<file path="config.mk">
export PLATFORM = ihp-sg13g2
export DESIGN_NAME = ex_muldiv_unit
export DESIGN_NICKNAME = d
export VERILOG_FILES = /design/src/rtl/ex_muldiv_unit.sv
export SDC_FILE = /design/constraint.sdc
export NUM_CORES = 1
export LEC_CHECK = 0
export CAP_MARGIN = 20
export CORE_ASPECT_RATIO = 1.5
export CORE_UTILIZATION = 67
export DETAILED_ROUTE_END_ITERATION = 12
export DONT_BUFFER_PORTS = 1
export GPL_ROUTABILITY_DRIVEN = 0
export GPL_TIMING_DRIVEN = 0
export PLACE_DENSITY = 0.84
export SYNTH_ARGS = -nofsm -noshare
export SYNTH_HDL_FRONTEND = slang
export SYNTH_SLANG_ARGS = --single-unit
</file>
<file path="constraint.sdc">
create_clock -name clk -period 3.9 [get_ports clk]
set_clock_uncertainty 0.15 [all_clocks]
set_input_delay 0.585 -clock clk [delete_from_list [all_inputs] [get_ports clk]]
set_output_delay 0.585 -clock clk [all_outputs]
set_load 0.03 [all_outputs]
</file>
<file path="src/rtl/ex_muldiv_unit.sv">
// ex_muldiv_unit: iterative RV32M multiply/divide unit for the EX stage.
// It computes one bit per cycle: shift-add multiply and restoring divide,
// both on operand magnitudes, with the result sign applied at the end.
//
// Ports:
//   clk, rst            clock; synchronous active-high reset
//   start_i, flush_i    ID/EX holds an M-op / kill the in-flight op
//   op_i, rs1_i, rs2_i  funct3 and operands, captured when an op is accepted
//   rd_i                destination index, captured when an op is accepted
//   result_o, rd_o      completed result and its destination (held between ops)
//   done_o              one-cycle valid pulse for result_o/rd_o
//   busy_o, stall_o     not idle / hold IF/ID and ID/EX
//
// state | meaning
// IDLE  | waiting for start_i
// CALC  | one multiply/divide iteration per cycle, cnt_q = iteration index
// DONE  | result_o/rd_o valid, done_o high (unless flushed)
module ex_muldiv_unit #(
  parameter int datawidth = 32,
  parameter int regindex  = 5
) (
  input  logic                 clk,
  input  logic                 rst,
  input  logic                 start_i,
  input  logic                 flush_i,
  input  logic [2:0]           op_i,
  input  logic [datawidth-1:0] rs1_i,
  input  logic [datawidth-1:0] rs2_i,
  input  logic [regindex-1:0]  rd_i,
  output logic [datawidth-1:0] result_o,
  output logic [regindex-1:0]  rd_o,
  output logic                 done_o,
  output logic                 busy_o,
  output logic                 stall_o
);

  localparam logic [1:0] ST_IDLE = 2'd0;
  localparam logic [1:0] ST_CALC = 2'd1;
  localparam logic [1:0] ST_DONE = 2'd2;

  localparam int DW = datawidth;
  localparam int CW = $clog2(datawidth);
  localparam logic [CW-1:0] CNT_LAST = CW'(datawidth - 1);

  logic [1:0]      state_q, state_d;
  logic [CW-1:0]   cnt_q, cnt_d;
  logic [2:0]      op_q, op_d;
  logic            neg_q, neg_d;
  logic [2*DW-1:0] acc_q, acc_d;   // product accumulator, or remainder in low half
  logic [2*DW-1:0] opa_q, opa_d;   // shifting multiplicand, or divisor in low half
  logic [DW-1:0]   opb_q, opb_d;   // multiplier shifting right, or dividend/quotient
  logic [regindex-1:0] rd_q, rd_d;
  logic [DW-1:0]   result_q, result_d;
  logic [regindex-1:0] rdo_q, rdo_d;

  logic            a_sgn, b_sgn, sa, sb;
  logic [DW-1:0]   mag_a, mag_b;
  logic            div_zero, div_ovf;
  logic [DW-1:0]   spec_res;

  logic [2*DW-1:0] mul_sum, mul_sum_s;
  logic [DW:0]     div_shift, div_trial;
  logic            div_bit;
  logic [DW-1:0]   rem_next, quot_next, div_val, div_val_s;
  logic [DW-1:0]   final_res;

  // Operand signedness by funct3: MULH both, MULHSU rs1 only, DIV/REM both.
  assign a_sgn = (op_i == 3'b001) | (op_i == 3'b010) | (op_i == 3'b100) | (op_i == 3'b110);
  assign b_sgn = (op_i == 3'b001) | (op_i == 3'b100) | (op_i == 3'b110);
  assign sa    = a_sgn & rs1_i[DW-1];
  assign sb    = b_sgn & rs2_i[DW-1];
  assign mag_a = sa ? -rs1_i : rs1_i;
  assign mag_b = sb ? -rs2_i : rs2_i;

  assign div_zero = op_i[2] & (rs2_i == '0);
  assign div_ovf  = op_i[2] & ~op_i[0] & (rs1_i == {1'b1, {(DW-1){1'b0}}}) & (rs2_i == '1);
  assign spec_res = div_zero ? (op_i[1] ? rs1_i : '1)
                             : (op_i[1] ? '0 : {1'b1, {(DW-1){1'b0}}});

  assign mul_sum   = acc_q + (opb_q[0] ? opa_q : '0);
  assign mul_sum_s = neg_q ? -mul_sum : mul_sum;

  // Restoring step: shift next dividend bit into the remainder, subtract if it fits.
  assign div_shift = {acc_q[DW-1:0], opb_q[DW-1]};
  assign div_trial = div_shift - {1'b0, opa_q[DW-1:0]};
  assign div_bit   = ~div_trial[DW];
  assign rem_next  = div_bit ? div_trial[DW-1:0] : div_shift[DW-1:0];
  assign quot_next = {opb_q[DW-2:0], div_bit};
  assign div_val   = op_q[1] ? rem_next : quot_next;
  assign div_val_s = neg_q ? -div_val : div_val;

  assign final_res = op_q[2]             ? div_val_s :
                     (op_q[1:0] == 2'b00) ? mul_sum_s[DW-1:0] : mul_sum_s[2*DW-1:DW];

  always_comb begin
    state_d  = state_q;
    cnt_d    = cnt_q;
    op_d     = op_q;
    neg_d    = neg_q;
    acc_d    = acc_q;
    opa_d    = opa_q;
    opb_d    = opb_q;
    rd_d     = rd_q;
    result_d = result_q;
    rdo_d    = rdo_q;
    case (state_q)
      ST_IDLE: begin
        if (start_i) begin
          op_d  = op_i;
          rd_d  = rd_i;
          cnt_d = '0;
          // Remainder follows the dividend sign; everything else is sa^sb.
          neg_d = (op_i[2] & op_i[1]) ? sa : (sa ^ sb);
          acc_d = '0;
          if (div_zero || div_ovf) begin
            state_d  = ST_DONE;
            result_d = spec_res;
            rdo_d    = rd_i;
          end else begin
            state_d = ST_CALC;
            if (op_i[2]) begin
              opa_d = {{DW{1'b0}}, mag_b};
              opb_d = mag_a;
            end else begin
              opa_d = {{DW{1'b0}}, mag_a};
              opb_d = mag_b;
            end
          end
        end
      end
      ST_CALC: begin
        cnt_d = cnt_q + 1'b1;
        if (op_q[2]) begin
          acc_d = {{DW{1'b0}}, rem_next};
          opb_d = quot_next;
        end else begin
          acc_d = mul_sum;
          opa_d = opa_q << 1;
          opb_d = opb_q >> 1;
        end
        if (cnt_q == CNT_LAST) begin
          state_d  = ST_DONE;
          result_d = final_res;
          rdo_d    = rd_q;
        end
      end
      ST_DONE: state_d = ST_IDLE;
      default: state_d = ST_IDLE;
    endcase
    // A killed op must leave the visible outputs untouched.
    if (flush_i) begin
      state_d  = ST_IDLE;
      result_d = result_q;
      rdo_d    = rdo_q;
    end
  end

  always_ff @(posedge clk) begin
    if (rst) begin
      state_q  <= ST_IDLE;
      cnt_q    <= '0;
      op_q     <= '0;
      neg_q    <= 1'b0;
      acc_q    <= '0;
      opa_q    <= '0;
      opb_q    <= '0;
      rd_q     <= '0;
      result_q <= '0;
      rdo_q    <= '0;
    end else begin
      state_q  <= state_d;
      cnt_q    <= cnt_d;
      op_q     <= op_d;
      neg_q    <= neg_d;
      acc_q    <= acc_d;
      opa_q    <= opa_d;
      opb_q    <= opb_d;
      rd_q     <= rd_d;
      result_q <= result_d;
      rdo_q    <= rdo_d;
    end
  end

  assign result_o = result_q;
  assign rd_o     = rdo_q;
  assign done_o   = (state_q == ST_DONE) & ~flush_i;
  assign busy_o   = (state_q != ST_IDLE);
  assign stall_o  = ~flush_i & (((state_q == ST_IDLE) & start_i) | (state_q == ST_CALC));

endmodule

</file>
==> out/summary.md, run 1 <==
The clock network accounts for 27.4% of the total power. Adding up every negative setup slack in the final design gives -4.594 ns. The family of cells with the greatest summed delay on the critical path was simple AND/OR/NAND/NOR gates.

In this run the power density over the cells is 119.9 nW/µm². The final critical-path setup slack was -0.2693 ns; the register bit total from synthesis was 213. The first detailed-routing pass ran for 7 iterations.

Setup repair after global routing could not meet its margin everywhere. The net switching fraction of the power was 29.21%; the total routing usage reported by global routing was 24.70%. The worst path uses 106.9% of the clock period. Setup violations remaining at the end of the flow were counted as 30.

The pin count of the biggest net entering global routing was 9. Summed over all instances, the cell type with the most area after synthesis is sg13g2_dfrbpq_1. Summed over its instances, the top area cell type makes up 20.53% of the synthesized netlist area. The checks that failed: setup timing.

Slew at the pin closest to its max-slew limit: 0.5396 ns. Across the run, the number of max-cap violations was 0. Number of rows in the core area: 88. The final layout contains 5235 nets. For the worst setup path, the data required time is 3.88 ns.

Counting tap cells, the placed design contains a total of 4884 instances. The worst hold path terminates at rd_q[3]. Counting buffers and inverters, the worst setup path is 26 cells deep.

In this run, CTS created clock tree buffers numbering 32. The worst register-to-register path begins at acc_q[3]. The tools report the quantity of hold-fixing buffers added after cts as 0.

The worst min-delay path startpoint is rd_q[3]. The number of well taps was 0. The post-route core utilization came out at 81.30%. The die span in x was 259.9 µm; the number of different library cells in the post-synthesis netlist was 40. The post-DP HPWL was 150.8 mm.

Root buffer selected by CTS: sg13g2_buf_16. The critical path's largest stage delay is 0.29 ns, and the sequential power share is 42.7%. For the count of pins over their slew limit, the log shows 0. Sorting the synthesized cells by how often they occur yields sg13g2_nor2_1 (544), sg13g2_buf_1 (416), sg13g2_nand2_1 (406). The count of cells in the finished layout, fillers not included, comes to 5159. Across all register-to-register paths, the minimum setup slack is -0.27 ns. The run finished, with violations left. The number of buffers and inverters on the critical path is 10. The clock insertion delay at the later pin of the skew report was 0.28 ns; the die extent in y was 372.4 µm. The post-route netlist has 10.62% of its cells at a drive strength greater than 1. The final layout contains routed wiring with a total length of 190.1 mm. The vias per cell came out at 7.379. In this run the standard cell core region covers 74720 µm². The most common flop cell mapped by yosys was sg13g2_dfrbpq_1. The repair_antennas step left the layout with diodes totalling 0. The wire length of the first global-routing pass is 264.9 mm. The run gives 4350 as the gate count of the mapped netlist. The cell area that synthesis handed to floorplanning was 50840 µm². IR analysis of the VDD net gives a maximum drop of 5495 µV. Summed over all cells, the static leakage comes to 1.248 µW. Input and output buffers added on the ports amount to 0. In this run the power spent charging and discharging nets is 2129 µW. The endpoint identified for the worst register-to-register timing path is result_o[27].

Count of boundary I/O pins: 116. Compared with the post-synthesis result, the final layout area differs by 19.49%. For the H-tree depth reported by CTS, the log shows 2. The number of routed nets with antenna violations came out at 0. STA classifies the critical path startpoint as a register. The post-synthesis sequential area ratio came out at 20.53%. The maximum number of buffers from clock root to sink was 3; the post-detailed-route DRC marker count was 0. Most used standard cell by instance count after synthesis: sg13g2_nor2_1.

In this run the worst hold path is classified as reg -> reg. In this run the worst path has a maximum fanout of 8. The max-fanout violation count came out at 0. Counting I/O delays and the setup requirement, the final critical path takes 4.169 ns. The library cell appearing most often on the critical path is sg13g2_buf_8. The tools report the fmax as 239.9 MHz.

The internal power of the cells is 5157 µW. Classification of the worst setup path: reg -> reg. Count of cells along the worst register-to-register path: 26. Measured against its own limit, the worst slew margin works out to 78.48%. The worst setup path is captured at a register. A synthesized cell averages 11.69 µm².

The initial antenna violation count was 0; the via count was 38067. The layout has 3428 filler cells. The part of the total power dissipated in combinational logic was 29.8%.

Clock-pin slew was measured on the worst setup and hold paths at 0.03 ns. For this block, the initial DRC count from the detailed router was 5549. For the number of global-route vias before repair, the log shows 32967. After detailed routing, the average wire length per cell comes to 36.84 µm. For this run the aggregate overflow at the end of global routing stands at 0. The die covers 96790 µm².

The worst hold path was traced through 2 stages. For the effective utilization at floorplan, the log shows 68.04%. For this design, the slowest cell found on the critical path is sg13g2_a221oi_1. TritonCTS built the clock tree. For the total number of clock tree sinks, the log shows 213. Ranked by total cell area, the synthesized netlist is headed by sg13g2_dfrbpq_1 (21%), sg13g2_nor2_1 (7.8%), sg13g2_o21ai_1 (6.7%), sg13g2_buf_1 (5.9%), sg13g2_a21oi_1 (5.9%). Signal arrival time at the worst endpoint: 4.15 ns. Synthesis warning total: 1. The hold violation count in the final report came out at 0.
per-stage QoR:
step                      instance area [µm²]  worst slack [ns]  hold WS, ns  total power, µW
after CTS                               59660          -0.08265       0.1550             7080
after global routing                    60750           -0.3938       0.1706             7422
after global placement                  52380           -0.3159       0.1381             4799
final                                   60750           -0.2693       0.1543             7287
after detailed placement                54720            -4.152       0.1463             4927
after floorplan                         52380            0.6142       0.1277             4298
routing by layer:
layer	wire (µm)	up-vias	share of wire (%)	global-route usage, %
Metal5	2674	-	1.4	0.2050
Metal4	51620	399	27	15.37
Metal2	70090	16845	37	57.21
Metal3	65690	4337	35	30.76
Metal1	-	16486	-	-
layout by cell type (no fill, tap or decap), types with 31 or more instances in the layout:
cell             instances
sg13g2_buf_1           828
sg13g2_nor2_1          532
sg13g2_nand2_1         398
sg13g2_o21ai_1         374
sg13g2_a21oi_1         309
sg13g2_tiehi           213
sg13g2_dfrbpq_1        207
sg13g2_buf_2           183
sg13g2_xnor2_1         176
sg13g2_a22oi_1         168
sg13g2_nand3_1         152
sg13g2_xor2_1          130
sg13g2_a221oi_1        130
sg13g2_nor3_1          115
sg13g2_and2_1          113
sg13g2_inv_1           110
sg13g2_nand4_1         110
sg13g2_nand2b_1         84
sg13g2_buf_8            82
sg13g2_nor2b_1          82
sg13g2_mux2_1           77
sg13g2_buf_4            71
sg13g2_buf_16           69
sg13g2_a21o_1           65
sg13g2_or2_1            58
sg13g2_nor4_1           42
sg13g2_and3_1           37
sg13g2_nor4_2           33
sg13g2_or4_1            32
sg13g2_or3_1            31
area by class of cell:
cell class                      count  area (µm²)  area share [%]
Clock buffer                       34        1520           2.503
Buffer                            617        6381           10.50
Inverter                          119       671.3           1.105
Timing Repair Buffer              582        5862           9.650
Multi-Input combinational cell   3381       34320           56.50
Tie cell                          213        1546           2.545
Sequential cell                   213       10450           17.19
logic make-up after synthesis:
group | Yosys count | synth area share [%]
other | 1 | 0.01428
xor gates and xnor gates | 306 | 8.737
AOI/OAI and AO/OA | 1070 | 21.58
DFF | 213 | 20.53
buffers and inverters | 755 | 12.97
and+or+nand+nor | 1927 | 33.39
muxes | 78 | 2.784
registers in the layout, summed over array words and instances (netlist names):
name and cells:
acc_q 64, cnt_q 5, neg_q 1, op_q 3, opa_q 64, opb_q 32
rd_o 5, rd_q 5, result_o 32, state_q 2
how the worst max path moves through the flow:
| stage | endpoint | slack (ns) | startpoint |
|---|---|---|---|
| 3_5_place_dp | result_o[30] | -4.15 | opb_q[0] |
| 3_3_place_gp | result_o[30] | -0.32 | opb_q[0] |
| 4_1_cts | result_o[8] | -0.08 | opb_q[0] |
| 6_report | result_o[27] | -0.27 | acc_q[3] |
| 5_1_grt | result_o[10] | -0.39 | opb_q[0] |
| 2_1_floorplan | opa_q[24] | 0.61 | rs2_i[1] |
timing repair:
| item | in CTS | in global routing |
|---|---|---|
| resized for setup | 265 | 116 |
| setup buffers | 175 | 90 |
| pin swaps | 139 | 137 |
| setup endpoints to repair | 178 | 104 |
worst reg2reg max path, delay by kind of cell, from the launching register on:
kind	cells	stage delay, ns
buffers and inverters	10	1.14
xor gates and xnor gates	2	0.24
DFF	1	0.19
AOI/OAI and AO/OA	5	0.87
and+or+nand+nor	9	1.44
power by group through the flow:
stage / clock (µW) / combinational (µW) / sequential [µW]
3_5_place_dp: 0 / 1790 / 3130
6_report: 2000 / 2170 / 3110
2_1_floorplan: 0 / 1190 / 3110
5_1_grt: 2040 / 2260 / 3120
4_1_cts: 1970 / 2010 / 3110
3_3_place_gp: 0 / 1670 / 3130
Power figures use the tool's default switching activity.
==> run 2, diff against run 1 <==
SETUP_SLACK_MARGIN = 0.4   (was not set)
==> out/summary.md, run 2 (same netlist as run 1, synthesis figures left out) <==
Counting along the longest clock path gives a buffer depth of 3. Grouping stages by cell kind, the critical path spends the most delay in buffers and inverters. The first detailed-routing pass ran for 6 iterations.

Path type of the worst min-delay path: reg -> reg. The run gives 25.51% as the total routing usage reported by global routing. The classification of the worst setup path is in -> reg. Dividing the detail-routed wire length by the instance count gives 39.29 µm. The minimum clock period is 4.280 ns, and the share of final-layout standard cells stronger than drive strength 1 is 13.38%. The tools report the initial antenna violation count as 0. On the critical path, the stage with the largest delay is an instance of sg13g2_nor4_2. The tools report the worst voltage drop across the vdd grid as 6432 µV. TritonCTS built the clock tree. The count of nets left with antenna violations once routing finished came out at 0. In the final layout, the registers with the most flip-flops are acc_q: 64 flops, opa_q: 64 flops.

Global routing finished with a remaining overflow of 0. The count of port buffers added during placement is 0. After detailed routing, the number of remaining DRC violations is 0. For this run, the slowest stage of the critical path takes 0.22 ns. The fraction of the cycle the final worst path needs was 109.8%. Headroom to the max-slew limit came out at 79.58%. Clock tree synthesis selected as its root buffer the cell sg13g2_buf_16. The run finished, with violations left. The die covers 96790 µm². Compared with the post-synthesis result, the final layout area differs by 26.36%. For the leakage dissipation, the log shows 1.191 µW. For the final-stage net count, the log shows 5442.

The vias per cell works out to 7.730. In the layout the commonest cells are sg13g2_buf_1 (934), sg13g2_nor2_1 (502), sg13g2_nand2_1 (390). Along the worst path, the maximum fanout reaches 3.

The run gives 0 as the max-fanout violation count. The final reports fail on setup timing. The post-route standard cell area excluding fillers is 64250 µm², and the wire length of the first global-routing pass is 274.2 mm. For the final critical-path setup slack, the log shows -0.3803 ns.

For this run, global-route usage on Metal4 was measured as 16.71%. In this run the horizontal extent of the chip is 259.9 µm. Setup repair after global routing could not meet its margin everywhere. Final setup violation count: 56. Global routing used 58.82% of the available Metal2 tracks. The number of CTS-inserted buffers was 32; the post-place instance area was 54720 µm². Together, buffers and inverters on the worst path number 35. The logs give 150.8 mm for the post-DP HPWL and 2 for the H-tree depth reported by CTS.

The first-iteration detailed-routing DRC count is 6336, and the footprint of the multi-input gates is 34680 µm². The reported max-cap violation count was 0. The layout has 2783 filler cells. For the count of pins over their slew limit, the log shows 0. Wires add up to 210.8 mm. The signal arrival time at the worst endpoint was 4.28 ns; the register area was 10440 µm². The fmax is 233.6 MHz, and the hold violation count in the final report is 0. The number of rows in the core area was 88. The most utilized layer in the global route result is Metal2. Global routing consumed, on the Metal3 layer, 31.28% of the routing resources. Leaving out fill and tap cells, the most frequent cell in the layout is sg13g2_buf_1. At the pin with the least slew margin, the transition time is 0.5120 ns. The tools report the clock insertion delay at the later pin of the skew report as 0.28 ns.

The most numerous cell type found on the critical path is sg13g2_buf_1. The via count is 41478. STA classifies the critical path startpoint as an input port. The total number of clock tree sinks is 213, and the number of global-route vias before repair is 33969. Clock-pin slew of the registers on the worst-case setup and hold paths: 0.03 ns.

The nature of the critical path endpoint is a register. The flow inserted 0 tap cells. The core region is 74720 µm².

For the worst setup path, the data required time is 3.90 ns. At the placement stage, the worst setup path has a slack of -4.152 ns. Entering global routing, the biggest net connects 9 pins.

The run gives 0 as the number of inserted diodes. The effective utilization at floorplan was 68.04%; the power density normalized to cell area was 118.0 nW/µm². The die extent in y came out at 372.4 µm.

The count of boundary I/O pins came out at 116.
## run 2: changes by cell type in the layout (fill, tap and decap cells not counted), sizes merged
cell,delta
buf,+207
## run 2: final cells by class
type	count	share of cell area, %
clock buffers	34	2.367
inverters	119	1.053
plain buffers	636	11.15
multi-input cells	3381	53.98
repair buffers	770	12.80
tie cells	213	2.406
flip-flops and latches	213	16.25
## run 2: what timing repair did
| action | 4_1_cts | 5_1_grt |
|---|---|---|
| setup buffers | 291 | 157 |
| setup endpoints to repair | 195 | 145 |
| hold buffers | 0 | 0 |
| gates resized for setup | 341 | 289 |
| pin swaps | 180 | 172 |
## run 2: worst reg2reg max path: cells and delay by family, from the launching register on
family / cells / stage delay, ns
simple gates: 9 / 1.21
flops: 1 / 0.19
compound gates: 5 / 0.88
buf+inv: 13 / 1.51
mux: 1 / 0.17
## run 2: path summary, 6_finish.rpt
path	from	to	slack (ns)	depth (start not counted)
setup / recovery	rs1_i[0]	opb_q[7]	-0.38	46
hold / removal	rd_q[4]	rd_q[4]	0.16	2
setup reg to reg	opb_q[0]	result_o[8]	-0.37	28
hold reg to reg	rd_q[4]	rd_q[4]	0.16	2
## run 2: power by group
group | switching, µW | total, µW | internal, µW
Sequential | 53.2 | 3110 | 3060
Clock | 766 | 2020 | 1250
Combinational | 1450 | 2450 | 1000
Total | 2270 | 7580 | 5310
## run 2: stage by stage
step / hold slack, ns / setup TNS, ns / utilization, % / power (µW) / instances
floorplan: 0.1277 / 0 / - / 4298 / 4562
global placement: 0.1381 / -5.372 / 70.10 / 4799 / 4562
detailed placement: 0.1463 / -263.90 / 73.23 / 4927 / 4884
CTS: 0.1550 / -0.3855 / 81.67 / 7150 / 5209
global route: 0.1621 / -13.75 / 85.98 / 7690 / 5366
finish: 0.1595 / -10.16 / 85.98 / 7583 / 5366
## run 2: layer usage
layer	wire, µm	part of all wire (%)
Metal2	73690	35
Metal3	70080	33
Metal4	63360	30
Metal5	3692	1.8
==> run 3, diff against run 2 <==
PLACE_DENSITY = 0.87   (was 0.84)
==> out/summary.md, run 3 (same netlist as run 1, synthesis figures left out) <==
The run finished, with violations left. The final reports fail on DRC, setup timing. The fmax came out at 227.3 MHz. Clock-pin slew was measured on the worst setup and hold paths at 0.03 ns.

The worst pin sits at a relative slew slack of 77.55%. The vias per cell was 7.815; the final critical-path setup slack was -0.4993 ns. At the end of the flow the core is filled with cells to 84.28%.

TritonCTS built the clock tree. After routing, the total negative slack on setup checks comes to -8.455 ns. The count of pins over their slew limit was 0; the power density normalized to cell area was 119.6 nW/µm².

In the final design database the tool counted 5317 nets. The overall overflow remaining after global route was 0. The post-detailed-route DRC marker count is 2, and the number of inserted diodes is 0. The die covers 96790 µm².

The H-tree depth reported by CTS is 2, and the effective utilization at floorplan is 68.04%. The minimum clock period is 4.399 ns. Library cell contributing the largest single delay on the critical path: sg13g2_nor4_2.

In this design, the largest share of critical-path delay is due to buffers and inverters. The number of global-route vias before repair is 33102, and the slew at the pin closest to its max-slew limit is 0.5630 ns. The final setup violation count is 30, and the total routing usage reported by global routing is 24.58%. Summed over all nets, the half-perimeter wirelength after detailed placement is 148.6 mm. The total buffers and inverters traversed by the critical path is 17. From synthesis to final layout, the design area changed by 23.86%. At the later pin of the worst-skew pair, clock insertion delay measures 0.28 ns. The library cell used most frequently in the layout, excluding fill and tap cells, is sg13g2_buf_1. The total number of clock tree sinks came out at 213. The data required time at the worst endpoint is 3.88 ns.

Entering global routing, the biggest net connects 9 pins. Worst min-delay path startpoint: rd_q[1]. For the max-fanout violation count, the log shows 0. Counting cells, the worst reg-to-reg path comes to 32. The floorplan has 88 rows. On the worst path, the slowest cell contributes a delay of 0.23 ns. Setup repair after global routing could not meet its margin everywhere. Per-cell routed wire length: 38.74 µm. Largest fanout on the critical path: 8.

The end of the worst hold path is rd_q[1]. The most numerous cell type found on the critical path is sg13g2_buf_8. In this run the worst hold path is classified as reg -> reg.

For the worst setup path, the data arrival time is 4.38 ns. The first global-routing pass estimated 265.1 mm of wire. The die is 259.9 µm wide.

The count of port buffers added during placement works out to 0. The classification of the worst setup path is reg -> reg. For this design the static power due to leakage is 1.263 µW.

For the wire length after detailed routing, the log shows 203.0 mm. The worst setup path is launched from a register. The top cell types in the final layout, fill and taps aside, are sg13g2_buf_1 (836), sg13g2_nor2_1 (512), sg13g2_nand2_1 (394).

The worst voltage drop across the vdd grid came out at 5333 µV. Initial antenna violation count: 0. The share of final-layout standard cells stronger than drive strength 1 is 12.71%. The number of clock buffers added by TritonCTS is 32.

After the first detailed-routing iteration, the DRC count stood at 6493. Area of the core: 74720 µm². Along the worst hold path, the cell count comes to 2. STA classifies the critical path endpoint as a register. The hold violation count in the final report is 0.

For this run, the detailed router's first-pass iteration total came to 12. The reported max-cap violation count is 0, and the fraction of the cycle the final worst path needs is 112.8%. The startpoint identified for the worst register-to-register timing path is opb_q[0].

From bottom edge to top edge, the die measures 372.4 µm. The via count was 40956; the number of well taps was 0. The root buffer selected by CTS was sg13g2_buf_16. The number of routed nets with antenna violations came out at 0. The reg-to-reg critical path endpoint was result_o[25].

The tools report the maximum number of buffers from clock root to sink as 3. The count of boundary I/O pins was 116. The largest registers in the layout are acc_q: 64 flops, opa_q: 64 flops. The tools report the quantity of hold-fixing buffers added after cts as 0.

Setup slack on the worst flop-to-flop path: -0.50 ns.
==> run 3: cell types whose count changed in the layout (fill, tap and decap cells not counted), sizes merged <==
cell | before | now
buf | 1440 | 1315
==> run 3: worst register-to-register path: cells and delay by family (launching register included) <==
kind | cells | stage delay [ns]
compound gates | 3 | 0.37
flops | 1 | 0.18
simple gates | 11 | 1.67
mux | 1 | 0.16
buf+inv | 17 | 1.75
==> run 3: power breakdown <==
group	switching, µW	internal [µW]
Sequential	54.0	3060
Clock	754	1250
Combinational	1420	992
Total	2230	5300
==> run 3: how the worst max path moves through the flow <==
stage,start,to,slack (ns),cells past startpoint
after floorplan,rs2_i[1],opa_q[24],0.61,21
after global placement,acc_q[27],result_o[29],-0.29,24
after detailed placement,opb_q[0],result_o[30],-4.20,35
after CTS,opb_q[0],result_o[30],-0.08,35
after global routing,opb_q[0],result_o[25],-0.57,32
final,opb_q[0],result_o[25],-0.50,32
==> run 3: area by class of cell <==
type / count / area (µm²)
Inverter: 119 / 667.7
Fill cell: 2831 / 11750
Tie cell: 213 / 1546
Sequential cell: 213 / 10440
Multi-Input combinational cell: 3381 / 34590
Clock buffer: 34 / 1520
Buffer: 636 / 7018
Timing Repair Buffer: 645 / 7200
==> run 3: layer usage <==
metal / global-route usage [%] / vias up / routed length (µm)
Metal1: - / 16678 / -
Metal4: 15.35 / 820 / 58620
Metal3: 30.54 / 5498 / 67980
Metal5: 0.1767 / - / 4484
Metal2: 57.04 / 17960 / 71950
==> run 3: stage by stage <==
step                      area, µm²  power, µW  std cells  hold slack (ns)  setup slack, ns
after floorplan               52380       4298       4562           0.1277           0.6142
after CTS                     60220       7129       5131           0.1564         -0.08478
final                         62970       7534       5241           0.1557          -0.4993
after global placement        52380       4788       4562           0.1366          -0.2893
after detailed placement      54720       4915       4884           0.1414           -4.198
after global routing          62970       7643       5241           0.1689          -0.5737
==> run 3: repair_timing <==
item | in CTS | in global routing
pin swaps | 165 | 163
gates resized for setup | 321 | 241
setup buffers | 213 | 110
setup endpoints to repair | 193 | 133
